--- src/rtl/dmem_arbiter_pkg.sv ---
// Shared types and defaults for the data-memory arbiter.
// This file holds the owner tag for the read return path, the default bus
// widths and the helper that sizes the starvation counter.
package dmem_arb_pkg;

    localparam int DEF_ADDR_W    = 32;
    localparam int DEF_DATA_W    = 32;
    localparam int DEF_MAX_BURST = 4;

    // Identifies which requester a pending read belongs to.
    typedef enum logic {
        OWN_CORE = 1'b0,
        OWN_DMA  = 1'b1
    } owner_t;

    // Returns the number of bits needed to count from 0 up to max_burst inclusive.
    // The result is never less than 1, even for degenerate inputs.
    function automatic int cnt_width(input int max_burst);
        if (max_burst < 1) begin
            return 1;
        end
        return $clog2(max_burst + 1);
    endfunction

    // Counter width for the default burst limit.
    localparam int CNT_W = cnt_width(DEF_MAX_BURST);

endpackage

--- src/rtl/dmem_arbiter_if.sv ---
// Bundle of the core port, the loader port and the memory-side signals.
// The slave modport is the arbiter's view.
// The master modport is the view of the surrounding SoC (core, loader and dmem).
interface dmem_arbiter_if
    import dmem_arb_pkg::*;
#(
    parameter int ADDR_W = DEF_ADDR_W,
    parameter int DATA_W = DEF_DATA_W
) ();

    // core0 load/store port
    logic              c_req;
    logic              c_we;
    logic [ADDR_W-1:0] c_addr;
    logic [DATA_W-1:0] c_wdata;
    logic              c_gnt;
    logic              c_rvalid;
    logic [DATA_W-1:0] c_rdata;

    // DMA / debug loader port
    logic              d_req;
    logic              d_we;
    logic [ADDR_W-1:0] d_addr;
    logic [DATA_W-1:0] d_wdata;
    logic              d_gnt;
    logic              d_rvalid;
    logic [DATA_W-1:0] d_rdata;

    // single-port data memory
    logic              m_en;
    logic              m_we;
    logic [ADDR_W-1:0] m_addr;
    logic [DATA_W-1:0] m_wdata;
    logic [DATA_W-1:0] m_rdata;

    modport slave (
        input  c_req, c_we, c_addr, c_wdata,
        output c_gnt, c_rvalid, c_rdata,
        input  d_req, d_we, d_addr, d_wdata,
        output d_gnt, d_rvalid, d_rdata,
        output m_en, m_we, m_addr, m_wdata,
        input  m_rdata
    );

    modport master (
        output c_req, c_we, c_addr, c_wdata,
        input  c_gnt, c_rvalid, c_rdata,
        output d_req, d_we, d_addr, d_wdata,
        input  d_gnt, d_rvalid, d_rdata,
        input  m_en, m_we, m_addr, m_wdata,
        output m_rdata
    );

endinterface

--- src/rtl/dmem_arbiter_starve_ctr.sv ---
// Saturating counter of back-to-back core grants won while the loader waits.
// A clear always wins over an increment.
// With neither clear nor inc asserted, the count holds.
module arb_starve_ctr
    import dmem_arb_pkg::*;
#(
    parameter int MAX_BURST = DEF_MAX_BURST,
    parameter int CTR_W     = cnt_width(MAX_BURST)
) (
    input  logic clk,
    input  logic reset,
    input  logic clear,
    input  logic inc,
    output logic at_max
);

    localparam logic [CTR_W-1:0] MAX_CNT = CTR_W'(MAX_BURST);

    logic [CTR_W-1:0] cnt_d;
    logic [CTR_W-1:0] cnt_q;

    // Next count: clear, saturating increment, or hold.
    always_comb begin
        cnt_d = cnt_q;
        if (clear) begin
            cnt_d = '0;
        end else if (inc && (cnt_q < MAX_CNT)) begin
            cnt_d = cnt_q + 1'b1;
        end
    end

    // Count register with synchronous reset.
    always_ff @(posedge clk) begin
        if (reset) begin
            cnt_q <= '0;
        end else begin
            cnt_q <= cnt_d;
        end
    end

    assign at_max = (cnt_q == MAX_CNT);

endmodule

--- src/rtl/dmem_arbiter.sv ---
// Shares the single-port dmem between core0 and the DMA/debug loader.
// The core has priority. After MAX_BURST consecutive core wins against a
// waiting loader, the loader takes the next slot.
// Grants are combinational; read data returns exactly one cycle after the grant.
module dmem_arbiter
    import dmem_arb_pkg::*;
#(
    parameter int ADDR_W    = DEF_ADDR_W,
    parameter int DATA_W    = DEF_DATA_W,
    parameter int MAX_BURST = DEF_MAX_BURST
) (
    input  logic           clk,
    input  logic           reset,
    input  logic           system_ena,
    dmem_arbiter_if.slave  bus
);

    logic              active;
    logic              starve_at_max;
    logic              starve_clr;
    logic              starve_inc;
    logic              c_gnt_w;
    logic              d_gnt_w;
    logic              c_rvalid_w;
    logic              d_rvalid_w;
    logic              m_we_w;
    logic [ADDR_W-1:0] m_addr_w;
    logic [DATA_W-1:0] m_wdata_w;

    logic              rd_pend_d;
    logic              rd_pend_q;
    owner_t            rd_own_d;
    owner_t            rd_own_q;
    logic [DATA_W-1:0] c_rdata_d;
    logic [DATA_W-1:0] c_rdata_q;
    logic [DATA_W-1:0] d_rdata_d;
    logic [DATA_W-1:0] d_rdata_q;

    // Starvation counter; it only moves in cycles where arbitration actually happens.
    arb_starve_ctr #(
        .MAX_BURST (MAX_BURST)
    ) u_starve_ctr (
        .clk    (clk),
        .reset  (reset),
        .clear  (starve_clr),
        .inc    (starve_inc),
        .at_max (starve_at_max)
    );

    // Arbitration: the core wins unless the loader has waited MAX_BURST core grants.
    // Grants are suppressed while disabled or in reset.
    always_comb begin
        active     = system_ena & ~reset;
        c_gnt_w    = active & bus.c_req & (~bus.d_req | ~starve_at_max);
        d_gnt_w    = active & bus.d_req & (~bus.c_req | starve_at_max);
        starve_clr = active & (~bus.d_req | d_gnt_w);
        starve_inc = active & bus.c_req & bus.d_req & ~starve_at_max;
    end

    // Memory command mux. When nothing is granted, the core inputs still drive addr/wdata.
    always_comb begin
        m_we_w    = 1'b0;
        m_addr_w  = bus.c_addr;
        m_wdata_w = bus.c_wdata;
        if (d_gnt_w) begin
            m_we_w    = bus.d_we;
            m_addr_w  = bus.d_addr;
            m_wdata_w = bus.d_wdata;
        end else if (c_gnt_w) begin
            m_we_w    = bus.c_we;
        end
    end

    // Read tracking and return path.
    // A granted read marks its owner for next cycle, and each port keeps its last returned word.
    always_comb begin
        rd_pend_d = (c_gnt_w & ~bus.c_we) | (d_gnt_w & ~bus.d_we);
        rd_own_d  = rd_own_q;
        if (d_gnt_w && !bus.d_we) begin
            rd_own_d = OWN_DMA;
        end else if (c_gnt_w && !bus.c_we) begin
            rd_own_d = OWN_CORE;
        end
        c_rvalid_w = rd_pend_q & (rd_own_q == OWN_CORE) & ~reset;
        d_rvalid_w = rd_pend_q & (rd_own_q == OWN_DMA) & ~reset;
        c_rdata_d  = c_rvalid_w ? bus.m_rdata : c_rdata_q;
        d_rdata_d  = d_rvalid_w ? bus.m_rdata : d_rdata_q;
    end

    // Pending-read flag, owner tag and held read data, with synchronous reset.
    always_ff @(posedge clk) begin
        if (reset) begin
            rd_pend_q <= 1'b0;
            rd_own_q  <= OWN_CORE;
            c_rdata_q <= '0;
            d_rdata_q <= '0;
        end else begin
            rd_pend_q <= rd_pend_d;
            rd_own_q  <= rd_own_d;
            c_rdata_q <= c_rdata_d;
            d_rdata_q <= d_rdata_d;
        end
    end

    // Drive the interface outputs.
    always_comb begin
        bus.c_gnt    = c_gnt_w;
        bus.d_gnt    = d_gnt_w;
        bus.c_rvalid = c_rvalid_w;
        bus.d_rvalid = d_rvalid_w;
        bus.c_rdata  = c_rdata_d;
        bus.d_rdata  = d_rdata_d;
        bus.m_en     = c_gnt_w | d_gnt_w;
        bus.m_we     = m_we_w;
        bus.m_addr   = m_addr_w;
        bus.m_wdata  = m_wdata_w;
    end

endmodule
--- src/flat_wrapper.sv ---
// flat-port wrapper written by rule: the top's interface ports become plain ports
module dmem_arbiter_flat import dmem_arb_pkg::*;
#(
    parameter int ADDR_W    = DEF_ADDR_W,
    parameter int DATA_W    = DEF_DATA_W,
    parameter int MAX_BURST = DEF_MAX_BURST
)
  (clk, reset, system_ena, bus_c_req, bus_c_we, bus_c_addr, bus_c_wdata, bus_c_gnt, bus_c_rvalid, bus_c_rdata, bus_d_req, bus_d_we, bus_d_addr, bus_d_wdata, bus_d_gnt, bus_d_rvalid, bus_d_rdata, bus_m_en, bus_m_we, bus_m_addr, bus_m_wdata, bus_m_rdata);
  dmem_arbiter_if #(.ADDR_W(ADDR_W), .DATA_W(DATA_W)) bus_i ();
  input  logic clk;
  input  logic reset;
  input  logic system_ena;
  input wire logic [$bits(bus_i.c_req)-1:0] bus_c_req;
  input wire logic [$bits(bus_i.c_we)-1:0] bus_c_we;
  input wire logic [$bits(bus_i.c_addr)-1:0] bus_c_addr;
  input wire logic [$bits(bus_i.c_wdata)-1:0] bus_c_wdata;
  output wire logic [$bits(bus_i.c_gnt)-1:0] bus_c_gnt;
  output wire logic [$bits(bus_i.c_rvalid)-1:0] bus_c_rvalid;
  output wire logic [$bits(bus_i.c_rdata)-1:0] bus_c_rdata;
  input wire logic [$bits(bus_i.d_req)-1:0] bus_d_req;
  input wire logic [$bits(bus_i.d_we)-1:0] bus_d_we;
  input wire logic [$bits(bus_i.d_addr)-1:0] bus_d_addr;
  input wire logic [$bits(bus_i.d_wdata)-1:0] bus_d_wdata;
  output wire logic [$bits(bus_i.d_gnt)-1:0] bus_d_gnt;
  output wire logic [$bits(bus_i.d_rvalid)-1:0] bus_d_rvalid;
  output wire logic [$bits(bus_i.d_rdata)-1:0] bus_d_rdata;
  output wire logic [$bits(bus_i.m_en)-1:0] bus_m_en;
  output wire logic [$bits(bus_i.m_we)-1:0] bus_m_we;
  output wire logic [$bits(bus_i.m_addr)-1:0] bus_m_addr;
  output wire logic [$bits(bus_i.m_wdata)-1:0] bus_m_wdata;
  input wire logic [$bits(bus_i.m_rdata)-1:0] bus_m_rdata;
  assign bus_i.c_req = bus_c_req;
  assign bus_i.c_we = bus_c_we;
  assign bus_i.c_addr = bus_c_addr;
  assign bus_i.c_wdata = bus_c_wdata;
  assign bus_c_gnt = bus_i.c_gnt;
  assign bus_c_rvalid = bus_i.c_rvalid;
  assign bus_c_rdata = bus_i.c_rdata;
  assign bus_i.d_req = bus_d_req;
  assign bus_i.d_we = bus_d_we;
  assign bus_i.d_addr = bus_d_addr;
  assign bus_i.d_wdata = bus_d_wdata;
  assign bus_d_gnt = bus_i.d_gnt;
  assign bus_d_rvalid = bus_i.d_rvalid;
  assign bus_d_rdata = bus_i.d_rdata;
  assign bus_m_en = bus_i.m_en;
  assign bus_m_we = bus_i.m_we;
  assign bus_m_addr = bus_i.m_addr;
  assign bus_m_wdata = bus_i.m_wdata;
  assign bus_i.m_rdata = bus_m_rdata;
  dmem_arbiter #(.ADDR_W(ADDR_W), .DATA_W(DATA_W), .MAX_BURST(MAX_BURST)) u_core (.clk(clk), .reset(reset), .system_ena(system_ena), .bus(bus_i));
endmodule
--- config.mk ---
export PLATFORM = ihp-sg13g2
export DESIGN_NAME = dmem_arbiter_flat
export DESIGN_NICKNAME = d
export VERILOG_FILES = /design/src/rtl/dmem_arbiter_pkg.sv /design/src/rtl/dmem_arbiter_if.sv /design/src/rtl/dmem_arbiter_starve_ctr.sv /design/src/rtl/dmem_arbiter.sv /design/src/flat_wrapper.sv
export SDC_FILE = /design/constraint.sdc
export NUM_CORES = 1
export LEC_CHECK = 0
export ABC_AREA = 1
export BUFFER_PORTS_ARGS = -buffer_cell sg13g2_buf_1
export CORE_MARGIN = 24
export CORE_UTILIZATION = 49
export DETAILED_ROUTE_END_ITERATION = 8
export HOLD_SLACK_MARGIN = 0.03
export PLACE_DENSITY = 0.95
export SYNTH_ARGS = -nofsm -noshare
export SYNTH_HDL_FRONTEND = slang
export SYNTH_SLANG_ARGS = --single-unit
--- constraint.sdc ---
create_clock -name clk -period 1.45 [get_ports clk]
set_input_delay 0.29 -clock clk [delete_from_list [all_inputs] [get_ports clk]]
set_output_delay 0.29 -clock clk [all_outputs]
set_load 0.1 [all_outputs]
==> results of run 1 <==
## stage by stage
step	instances	util	setup slack, ns	setup TNS (ns)	hold WS, ns
2_1_floorplan	697	-	-0.365	-23.25	0.288
3_3_place_gp	1067	0.859	-0.0425	-1.24	0.299
3_5_place_dp	1067	0.859	-0.210	-7.30	0.314
## kinds of logic after synthesis
family,share of synthesized area
AOI/OAI and AO/OA,0.157
xor gates and xnor gates,0.00378
buffers and inverters,0.191
DFF,0.440
other,0.000944
and+or+nand+nor,0.208
==> impl_metrics.ini, run 1 <==
[status]
status = stopped before the end
lastStage = clock tree synthesis
stop_error = [ERROR DPL-0038] Utilization greater than 100%, impossible to legalize

[placed_design]
gp_congestion = 0.752
hpwl_mm = 28.3
dpl_cell_area_sq_mm = 0.0130
io_buffers = 300

[cts]
cts_setup_buffers = 109
holdBufCountCts = 0
htreeDepth = 4
cts.sinks = 69
cts.repair.resized = 317
cts_buffers = 17
cts_root_buf = buf_4
cts.path.max_buffers = 2

[synthesis]
synth.avg_cell_area_sq_um = 12.2
synth_common_cells = inv_1 (169), nor2_1 (133), nand2_1 (76)
yosys.area.top_type_share = 0.440
ys_seq_area_frac = 0.440
synth_top_flop_cell = dfrbpq_1
ys_seq_elements = 69
yosys.cell_count.top_type = inv_1
synth_warnings = 1
ys_top_cells_by_area = dfrbpq_1 (44%), nor2_1 (13%), inv_1 (12%)
synthesis.area_sq_mm = 0.00769
synth_cell_types = 21
synth_area_leader_cell = dfrbpq_1
syn_inst = 629

[floorplan]
pin_count = 301
initial_utilization = 0.509
fp.dieH_microns = 173
rows = 32
die_w_microns = 173
==> run 2, diff against run 1 <==
--- a/config.mk
+++ b/config.mk
@@ -8,10 +8,9 @@
 export ABC_AREA = 1
 export BUFFER_PORTS_ARGS = -buffer_cell sg13g2_buf_1
 export CORE_MARGIN = 24
-export CORE_UTILIZATION = 49
+export CORE_UTILIZATION = 40
 export DETAILED_ROUTE_END_ITERATION = 8
-export HOLD_SLACK_MARGIN = 0.03
-export PLACE_DENSITY = 0.95
+export PLACE_DENSITY_LB_ADDON = 0.15
 export SYNTH_ARGS = -nofsm -noshare
 export SYNTH_HDL_FRONTEND = slang
 export SYNTH_SLANG_ARGS = --single-unit
==> impl_metrics.ini, run 2 <==
[cts]
cts.path.max_buffers = 2
holdBufCountCts = 0
cts_root_buf = buf_4
clkTransAtPathRegs_ns = 0.04
insertion_delay_ns = 0.34
cts.sinks = 69
cts_buffers = 17
cts_tree = done
htreeDepth = 4

[worst_setup_path]
critPathRequiredTime_ns = 1.16
regToRegSetupSlack_ns = -0.14
worstPathMaxFanout = 5
r2r_start = u_core.rd_pend_q
end_kind = output pin
worstSetupPathType = register to output pin
rr_worst_depth = 16
crit_start = u_core.u_starve_ctr.cnt_q[0]
r2r-end = u_core.c_rdata_q[29]
crit_path_end = bus_m_wdata[18]
arrival_ns = 1.42
worstSetupStartpointType = register

[global_routing]
metal3_usage = 0.179
grt-busiest-layer = Metal2
globalRouteOverflowTotal = 0
track_usage = 0.121
grt_pass1_vias = 5861
grt_pass1_wl_mm = 45.7
metal2_usage = 0.321
use_metal4 = 0.00327
antenna_found_initial = 0
grt_max_degree = 17

[routing]
vias = 6547
wl_metal4_mm = 3.13
antenna_left = 0
finalWirelength_mm = 40.5
first_pass_iters = 5
routed_via_density = 5.38
wl_metal2_mm = 21.0
drtIter0Drc = 515
drc = 0
metal3_wirelength_mm = 16.4
wire_per_inst_microns = 33.3

[sta]
clock-skew-final_ns = 0.00982
hold_viol = 0
setup_viol = 133
fin_crit_ns = 1.71
rsz0062_at_grt = true
holdWs_ns = 0.231
max_freq_mhz = 585
worst_pin_slew_ns = 0.224
fin_crit_sh = 1.18
setup_ws_ns = -0.259
slew_headroom = 0.911
drv_slew = 0
drv_fanout = 1

[status]
status = finished, violations left
violations = max-fanout violations, negative setup slack

[flow_run]
cap_violations = 0

[floorplan]
initial_utilization = 0.409
die_w_microns = 187
pin_count = 301
fp.dieH_microns = 187
die_area_sq_mm = 0.0348
taps = 0
core_area_sq_mm = 0.0188
rows = 36

[finish]
fillers = 358
layout_common_cells = buf_1 (311), buf_8 (142), inv_1 (114), buf_16 (73), tiehi (69)
syn2layout_area_growth_pct = 129
multi_input_comb_area_sq_mm = 0.00346
drive_gt1_frac = 0.368
reg.largest.list = u_core.c_rdata_q (32), u_core.d_rdata_q (32), u_core.u_starve_ctr.cnt_q (3)
layout_commonest_cell = buf_1
antenna-diode-count = 0
nets = 1374
final_cell_count_no_fill = 1216
final-seq-area_sq_mm = 0.00338

[placed_design]
numPlacedInstances = 1078
hpwl_mm = 22.8
pre_cts_slack_ns = -0.104
gp_congestion = 0.711
io_buffers = 300

[power_and_ir_drop]
ir_worst_vdd_v = 0.00821
leakagePower_uw = 0.366
totalPowerFinal_uw = 5590
power.density_mw_per_mm2 = 318

[synthesis]
ys_seq_elements = 69
synth_common_cells = inv_1 (169), nor2_1 (133), nand2_1 (76)
synth_cell_types = 21
ys_seq_area_frac = 0.440
synth.avg_cell_area_sq_um = 12.2
synthesis.area_sq_mm = 0.00769
yosys.area.top_type_share = 0.440
synth_top_flop_cell = dfrbpq_1
yosys.cell_count.top_type = inv_1
syn_inst = 629
synth_area_leader_cell = dfrbpq_1
ys_top_cells_by_area = dfrbpq_1 (44%), nor2_1 (13%), inv_1 (12%)
synth_warnings = 1

[worst_hold_path]
min_path_cells = 4
hold_class = input pin to register
run 2: cell type report:
type | instances | share of cell area
flip-flops and latches | 69 | 0.192
clock inverters | 11 | 0.00340
clock buffers | 17 | 0.0223
repair buffers | 527 | 0.495
inverters | 171 | 0.0614
multi-input cells | 352 | 0.197
tie cells | 69 | 0.0285
run 2: worst max-delay path, cell delays in order (launching register included):
cell and delay [ns]:
dfrbpq_2 0.20, nor2_2 0.08, nand2_2 0.06, nand2_2 0.04
nand2_2 0.09, buf_8 0.12, buf_16 0.09, buf_8 0.08
o21ai_1 0.16, buf_8 0.16
run 2: how the worst min path moves through the flow:
| stage | from | to | slack, ns |
|---|---|---|---|
| global route | bus_c_we | u_core.rd_pend_q | 0.24 |
| CTS | bus_c_we | u_core.rd_pend_q | 0.20 |
| global placement | u_core.rd_own_q | u_core.rd_own_q | 0.30 |
| detailed placement | u_core.u_starve_ctr.cnt_q[2] | u_core.u_starve_ctr.cnt_q[2] | 0.32 |
| finish | bus_c_we | u_core.rd_pend_q | 0.23 |
| floorplan | u_core.u_starve_ctr.cnt_q[2] | u_core.u_starve_ctr.cnt_q[2] | 0.29 |
run 2: through the flow:
step                setup TNS (ns)  instance area, sq um   util
floorplan                   -23.25                  8240      -
global placement             -3.30                 13000  0.693
detailed placement           -5.80                 13000  0.693
CTS                          -9.91                 16400  0.871
global route                -28.80                 17600  0.935
finish                      -18.91                 17600  0.935
run 2: cells by family after synthesis:
| kind of cell | Yosys count | synth area share |
|---|---|---|
| AOI/OAI and AO/OA | 133 | 0.157 |
| xor gates and xnor gates | 2 | 0.00378 |
| buffers and inverters | 207 | 0.191 |
| DFF | 69 | 0.440 |
| other | 1 | 0.000944 |
| and+or+nand+nor | 217 | 0.208 |
run 2: report_power, final:
part / internal [uW] / switching, uW
Clock: 855 / 652
Sequential: 2600 / 7.17
Combinational: 561 / 914
run 2: per-layer routing:
metal	vias to the layer above	part of all wire
Metal5	-	0
Metal4	0	0.077
Metal3	381	0.41
Metal2	3178	0.52
Metal1	2988	-
run 2: timing repair:
item / in CTS / in global routing
gates resized for setup: 318 / 96
pin swaps: 31 / 44
setup buffers: 92 / 54
setup endpoints to repair: 126 / 139
No activity file was read; power rests on OpenSTA's default activity.
==> run 3, diff against run 2 <==
--- a/config.mk
+++ b/config.mk
@@ -7,7 +7,7 @@
 export LEC_CHECK = 0
 export ABC_AREA = 1
 export BUFFER_PORTS_ARGS = -buffer_cell sg13g2_buf_1
-export CORE_MARGIN = 24
+export CORE_MARGIN = 20
 export CORE_UTILIZATION = 40
 export DETAILED_ROUTE_END_ITERATION = 8
 export PLACE_DENSITY_LB_ADDON = 0.15
==> impl_metrics.ini, run 3 (same netlist as run 2, synthesis figures left out) <==
[routing]
antenna_left = 0
wire_per_inst_microns = 28.1
routed_via_density = 4.97
drc = 0
top_layer = Metal4
vias = 5711
drtIter0Drc = 362
wl_metal4_mm = 1.57
wl_metal2_mm = 17.7
first_pass_iters = 4
metal3_wirelength_mm = 13.0
finalWirelength_mm = 32.2

[worst_setup_path]
crit_family = buffers and inverters
worstSetupStartpointType = register
worstPathMaxFanout = 6
worstSetupPathType = register to output pin
arrival_ns = 1.40
cp_slowest_cell = dfrbpq_2
critPathRequiredTime_ns = 1.16
path_cells = nor2_2, nand2_2, nand2_2, nand2_2, buf_4, buf_8, buf_8, o21ai_1, buf_8
slowest_delay_ns = 0.19
end_kind = output pin
cp_num_buf_inv = 4

[status]
violations = max-fanout violations, negative setup slack
status = finished, violations left

[sta]
drv_slew = 0
max_freq_mhz = 593
worst_pin_slew_ns = 0.201
clock-skew-final_ns = 0.00456
slew_headroom = 0.920
drv_fanout = 1
fin_crit_sh = 1.16
hold_viol = 0
setup_viol = 132
holdWs_ns = 0.202
setup_ws_ns = -0.236
fin_crit_ns = 1.69
rsz0062_at_grt = true

[floorplan]
die_w_microns = 179
initial_utilization = 0.420
core_area_sq_mm = 0.0183
die_area_sq_mm = 0.0319
taps = 0
pin_count = 301
fp.dieH_microns = 179
rows = 35

[finish]
syn2layout_area_growth_pct = 111
nets = 1306
final-seq-area_sq_mm = 0.00338
fin_area_sq_mm = 0.0163
antenna-diode-count = 0
fillers = 540
drive_gt1_frac = 0.368
layout_commonest_cell = buf_1
multi_input_comb_area_sq_mm = 0.00342
reg.largest.list = u_core.c_rdata_q (32), u_core.d_rdata_q (32), u_core.u_starve_ctr.cnt_q (3)
layout_common_cells = buf_1 (256), buf_8 (160), inv_1 (114), nor2_1 (74), tiehi (69)

[power_and_ir_drop]
leakagePower_uw = 0.359
power.density_mw_per_mm2 = 335
ir_worst_vdd_v = 0.00590

[cts]
cts_root_buf = buf_4
insertion_delay_ns = 0.33
cts_tree = done
clkTransAtPathRegs_ns = 0.03
htreeDepth = 4
cts.path.max_buffers = 2
cts_buffers = 17
cts.sinks = 69

[global_routing]
grt_max_degree = 17
grt_pass1_vias = 4955
globalRouteOverflowTotal = 0
track_usage = 0.104
antenna_found_initial = 0
grt_pass1_wl_mm = 36.1

[placed_design]
hpwl_mm = 21.4
gp_congestion = 0.702
dpl_cell_area_sq_mm = 0.0129
io_buffers = 300

[worst_hold_path]
hold_class = input pin to register

[flow_run]
cap_violations = 0
[run 3: worst register-to-register path, stage by stage (launching register included)]
cell and delay, ns:
dfrbpq_1 0.18, nor2b_2 0.13, nand2_2 0.14, buf_8 0.13, buf_16 0.09, nor2_2 0.06
a21oi_2 0.05, buf_1 0.08, buf_1 0.06, buf_1 0.08, buf_1 0.08, buf_1 0.07
buf_1 0.06, buf_1 0.06, buf_1 0.06, buf_1 0.07, nor2_1 0.06
[run 3: per-layer routing]
metal   vias to the layer above  GRT usage
Metal5                        -          0
Metal4                        0    0.00258
Metal3                      189      0.164
Metal2                     2656      0.262
Metal1                     2866          -
[run 3: area by class of cell]
cell class              instances  area share
repair buffers                459       0.457
multi-input cells             352       0.210
flip-flops and latches         69       0.208
inverters                     171      0.0664
tie cells                      69      0.0308
clock buffers                  17      0.0241
clock inverters                11     0.00368
[run 3: timing repair]
item,4_1_cts,5_1_grt
pin swaps,14,35
hold buffers,0,0
endpoints found under the setup margin,131,132
resized for setup,46,289
setup buffers,13,60
[run 3: path summary, 6_finish.rpt]
check	endpoint	slack, ns	cells after the start	startpoint
setup / recovery	bus_m_addr[13]	-0.24	9	u_core.u_starve_ctr.cnt_q[0]
setup reg to reg	u_core.c_rdata_q[17]	-0.12	16	u_core.rd_pend_q
hold reg to reg	u_core.c_rdata_q[8]	0.32	2	u_core.c_rdata_q[8]
hold / removal	u_core.rd_pend_q	0.20	4	bus_c_we
[run 3: power by group]
group,internal [uW],switching [uW]
registers,2600,5.67
logic,519,862
clock network,853,606
total,3970,1470
[run 3: through the flow]
step	util	worst slack, ns	instances	setup TNS, ns	total power [uW]
4_1_cts	0.754	-0.187	1092	-17.74	5300
6_report	0.889	-0.236	1148	-19.97	5440
3_5_place_dp	0.705	-0.198	1051	-6.13	3850
3_3_place_gp	0.705	-0.0825	1050	-4.94	3840
5_1_grt	0.889	-0.321	1148	-30.90	5590
2_1_floorplan	-	-0.365	697	-23.25	3350
==> run 4, diff against run 3 <==
--- a/config.mk
+++ b/config.mk
@@ -13,4 +13,5 @@
 export PLACE_DENSITY_LB_ADDON = 0.15
 export SYNTH_ARGS = -nofsm -noshare
 export SYNTH_HDL_FRONTEND = slang
+export SYNTH_HIERARCHICAL = 1
 export SYNTH_SLANG_ARGS = --single-unit
==> impl_metrics.ini, run 4 <==
[worst_setup_path]
worstPathMaxFanout = 7
arrival_ns = 1.41
critPathRequiredTime_ns = 1.16
crit_path_frequent_cell = buf_8
end_kind = output pin
worstSetupPathType = register to output pin
cp_slowest_cell = dfrbpq_2
path_cells = inv_4, nor3_2, nor2_2, nor3_2, buf_8, buf_1, buf_8, nand2_2, o21ai_1, buf_8
slowest_delay_ns = 0.19
worstSetupStartpointType = register

[finish]
antenna-diode-count = 0
multi_input_comb_area_sq_mm = 0.00359
syn2layout_area_growth_pct = 111
layout_commonest_cell = buf_1
nets = 1288
drive_gt1_frac = 0.409
layout_common_cells = buf_1 (245), buf_8 (127), inv_1 (113), buf_16 (75), tiehi (69)
reg.largest.list = u_core/c_rdata_q (32), u_core/d_rdata_q (32), u_core/u_starve_ctr/cnt_q (3)
fillers = 605
final-seq-area_sq_mm = 0.00338
postLayoutCoreUtil = 0.880
fin_area_sq_mm = 0.0169

[cts]
holdBufCountCts = 0
cts.path.max_buffers = 2
cts.sinks = 69
cts_buffers = 17
clkTransAtPathRegs_ns = 0.03
cts_tree = done
cts_root_buf = buf_8
htreeDepth = 4
insertion_delay_ns = 0.29

[sta]
hold_viol = 0
setup_ws_ns = -0.247
rsz0062_at_grt = true
fin_crit_sh = 1.17
slew_headroom = 0.929
worst_pin_slew_ns = 0.179
max_freq_mhz = 589
setup-tns-final_ns = -17.16
drv_fanout = 1
setup_viol = 131
clock-skew-final_ns = 0.00768
drv_slew = 0
fin_crit_ns = 1.70

[synthesis]
synth.avg_cell_area_sq_um = 12.7
synth_area_leader_cell = dfrbpq_1
synth_cell_types = 24
synth_warnings = 5
ys_seq_elements = 69
synth_common_cells = inv_1 (169), nor2_1 (129), dfrbpq_1 (69)
ys_seq_area_frac = 0.422
synthesis.area_sq_mm = 0.00800
synth_top_flop_cell = dfrbpq_1
yosys.area.top_type_share = 0.422
ys_top_cells_by_area = dfrbpq_1 (42%), nor2_1 (12%), inv_1 (11%)
syn_inst = 630
yosys.cell_count.top_type = inv_1

[floorplan]
die_area_sq_mm = 0.0329
die_w_microns = 181
pin_count = 301
taps = 0
rows = 36
fp.dieH_microns = 181
initial_utilization = 0.417
core_area_sq_mm = 0.0192

[status]
status = finished, violations left
violations = max-fanout violations, negative setup slack

[placed_design]
io_buffers = 300
pre_cts_slack_ns = -0.0804
hpwl_mm = 21.8
gp_congestion = 0.644
dpl_cell_area_sq_mm = 0.0131

[routing]
antenna_left = 0
first_pass_iters = 4
finalWirelength_mm = 29.5
routed_via_density = 4.79
drc = 0
drtIter0Drc = 236
vias = 5411
wire_per_inst_microns = 26.1

[global_routing]
track_usage = 0.104
globalRouteOverflowTotal = 0
grt_pass1_vias = 5056
grt_pass1_wl_mm = 37.9
grt_max_degree = 17
antenna_found_initial = 0

[power_and_ir_drop]
leakagePower_uw = 0.390
ir_worst_vdd_v = 0.00550
power.density_mw_per_mm2 = 378

[worst_hold_path]
hold_class = input pin to register

[flow_run]
cap_violations = 0
## run 4: power breakdown
part	switching, uW	internal (uW)	total (uW)
sequential	5.77	2600	2610
clock	707	1670	2380
combinational	863	541	1400
total	1580	4810	6390
## run 4: cells by family after synthesis
logic type             count (synthesis)  share of synthesized area
other                                  2                    0.00181
DFF                                   69                      0.422
buffers and inverters                208                      0.203
AOI/OAI and AO/OA                    134                      0.159
and+or+nand+nor                      217                      0.214
## run 4: stage by stage
step	power (uW)	hold WS [ns]	instances
floorplan	3350	0.282	697
global placement	3860	0.293	1056
finish	6390	0.268	1130
global route	6550	0.250	1130
CTS	6290	0.220	1108
detailed placement	3870	0.295	1056
## run 4: layout make-up
class | instances | area share
clock inverter | 11 | 0.00354
multi-input combinational | 351 | 0.212
timing repair buffer | 442 | 0.447
tie | 69 | 0.0296
clock buffer | 17 | 0.0443
inverter | 171 | 0.0631
sequential | 69 | 0.200
## run 4: what timing repair did
action,in CTS,in global routing
setup buffers,24,34
setup endpoints to repair,129,135
pin swaps,5,23
endpoints found under the hold margin,0,0
gates resized for setup,90,269
## run 4: critical path: cells and delay by family, from the launching register on
kind	cells	cell delay (ns)
buf+inv	5	0.49
simple gates	4	0.37
flops	1	0.19
compound gates	1	0.06
## run 4: routing by layer
metal   wire length (microns)  global-route usage  up-vias  share of wire
Metal5                     15                   0        -        0.00051
Metal2                  18200               0.290     2467           0.62
Metal1                      -                   -     2836              -
Metal4                    766            0.000814        2          0.026
Metal3                  10500               0.143      106           0.36
## run 4: final timing paths
kind                           startpoint                            to  slack (ns)  cells past startpoint
min reg2reg          u_core/c_rdata_q[14]          u_core/c_rdata_q[14]        0.31                      2
min                              bus_d_we               u_core/rd_own_q        0.27                      3
max          u_core/u_starve_ctr/cnt_q[2]                bus_m_wdata[4]       -0.25                     10
max reg2reg  u_core/u_starve_ctr/cnt_q[2]  u_core/u_starve_ctr/cnt_q[0]        0.27                     13
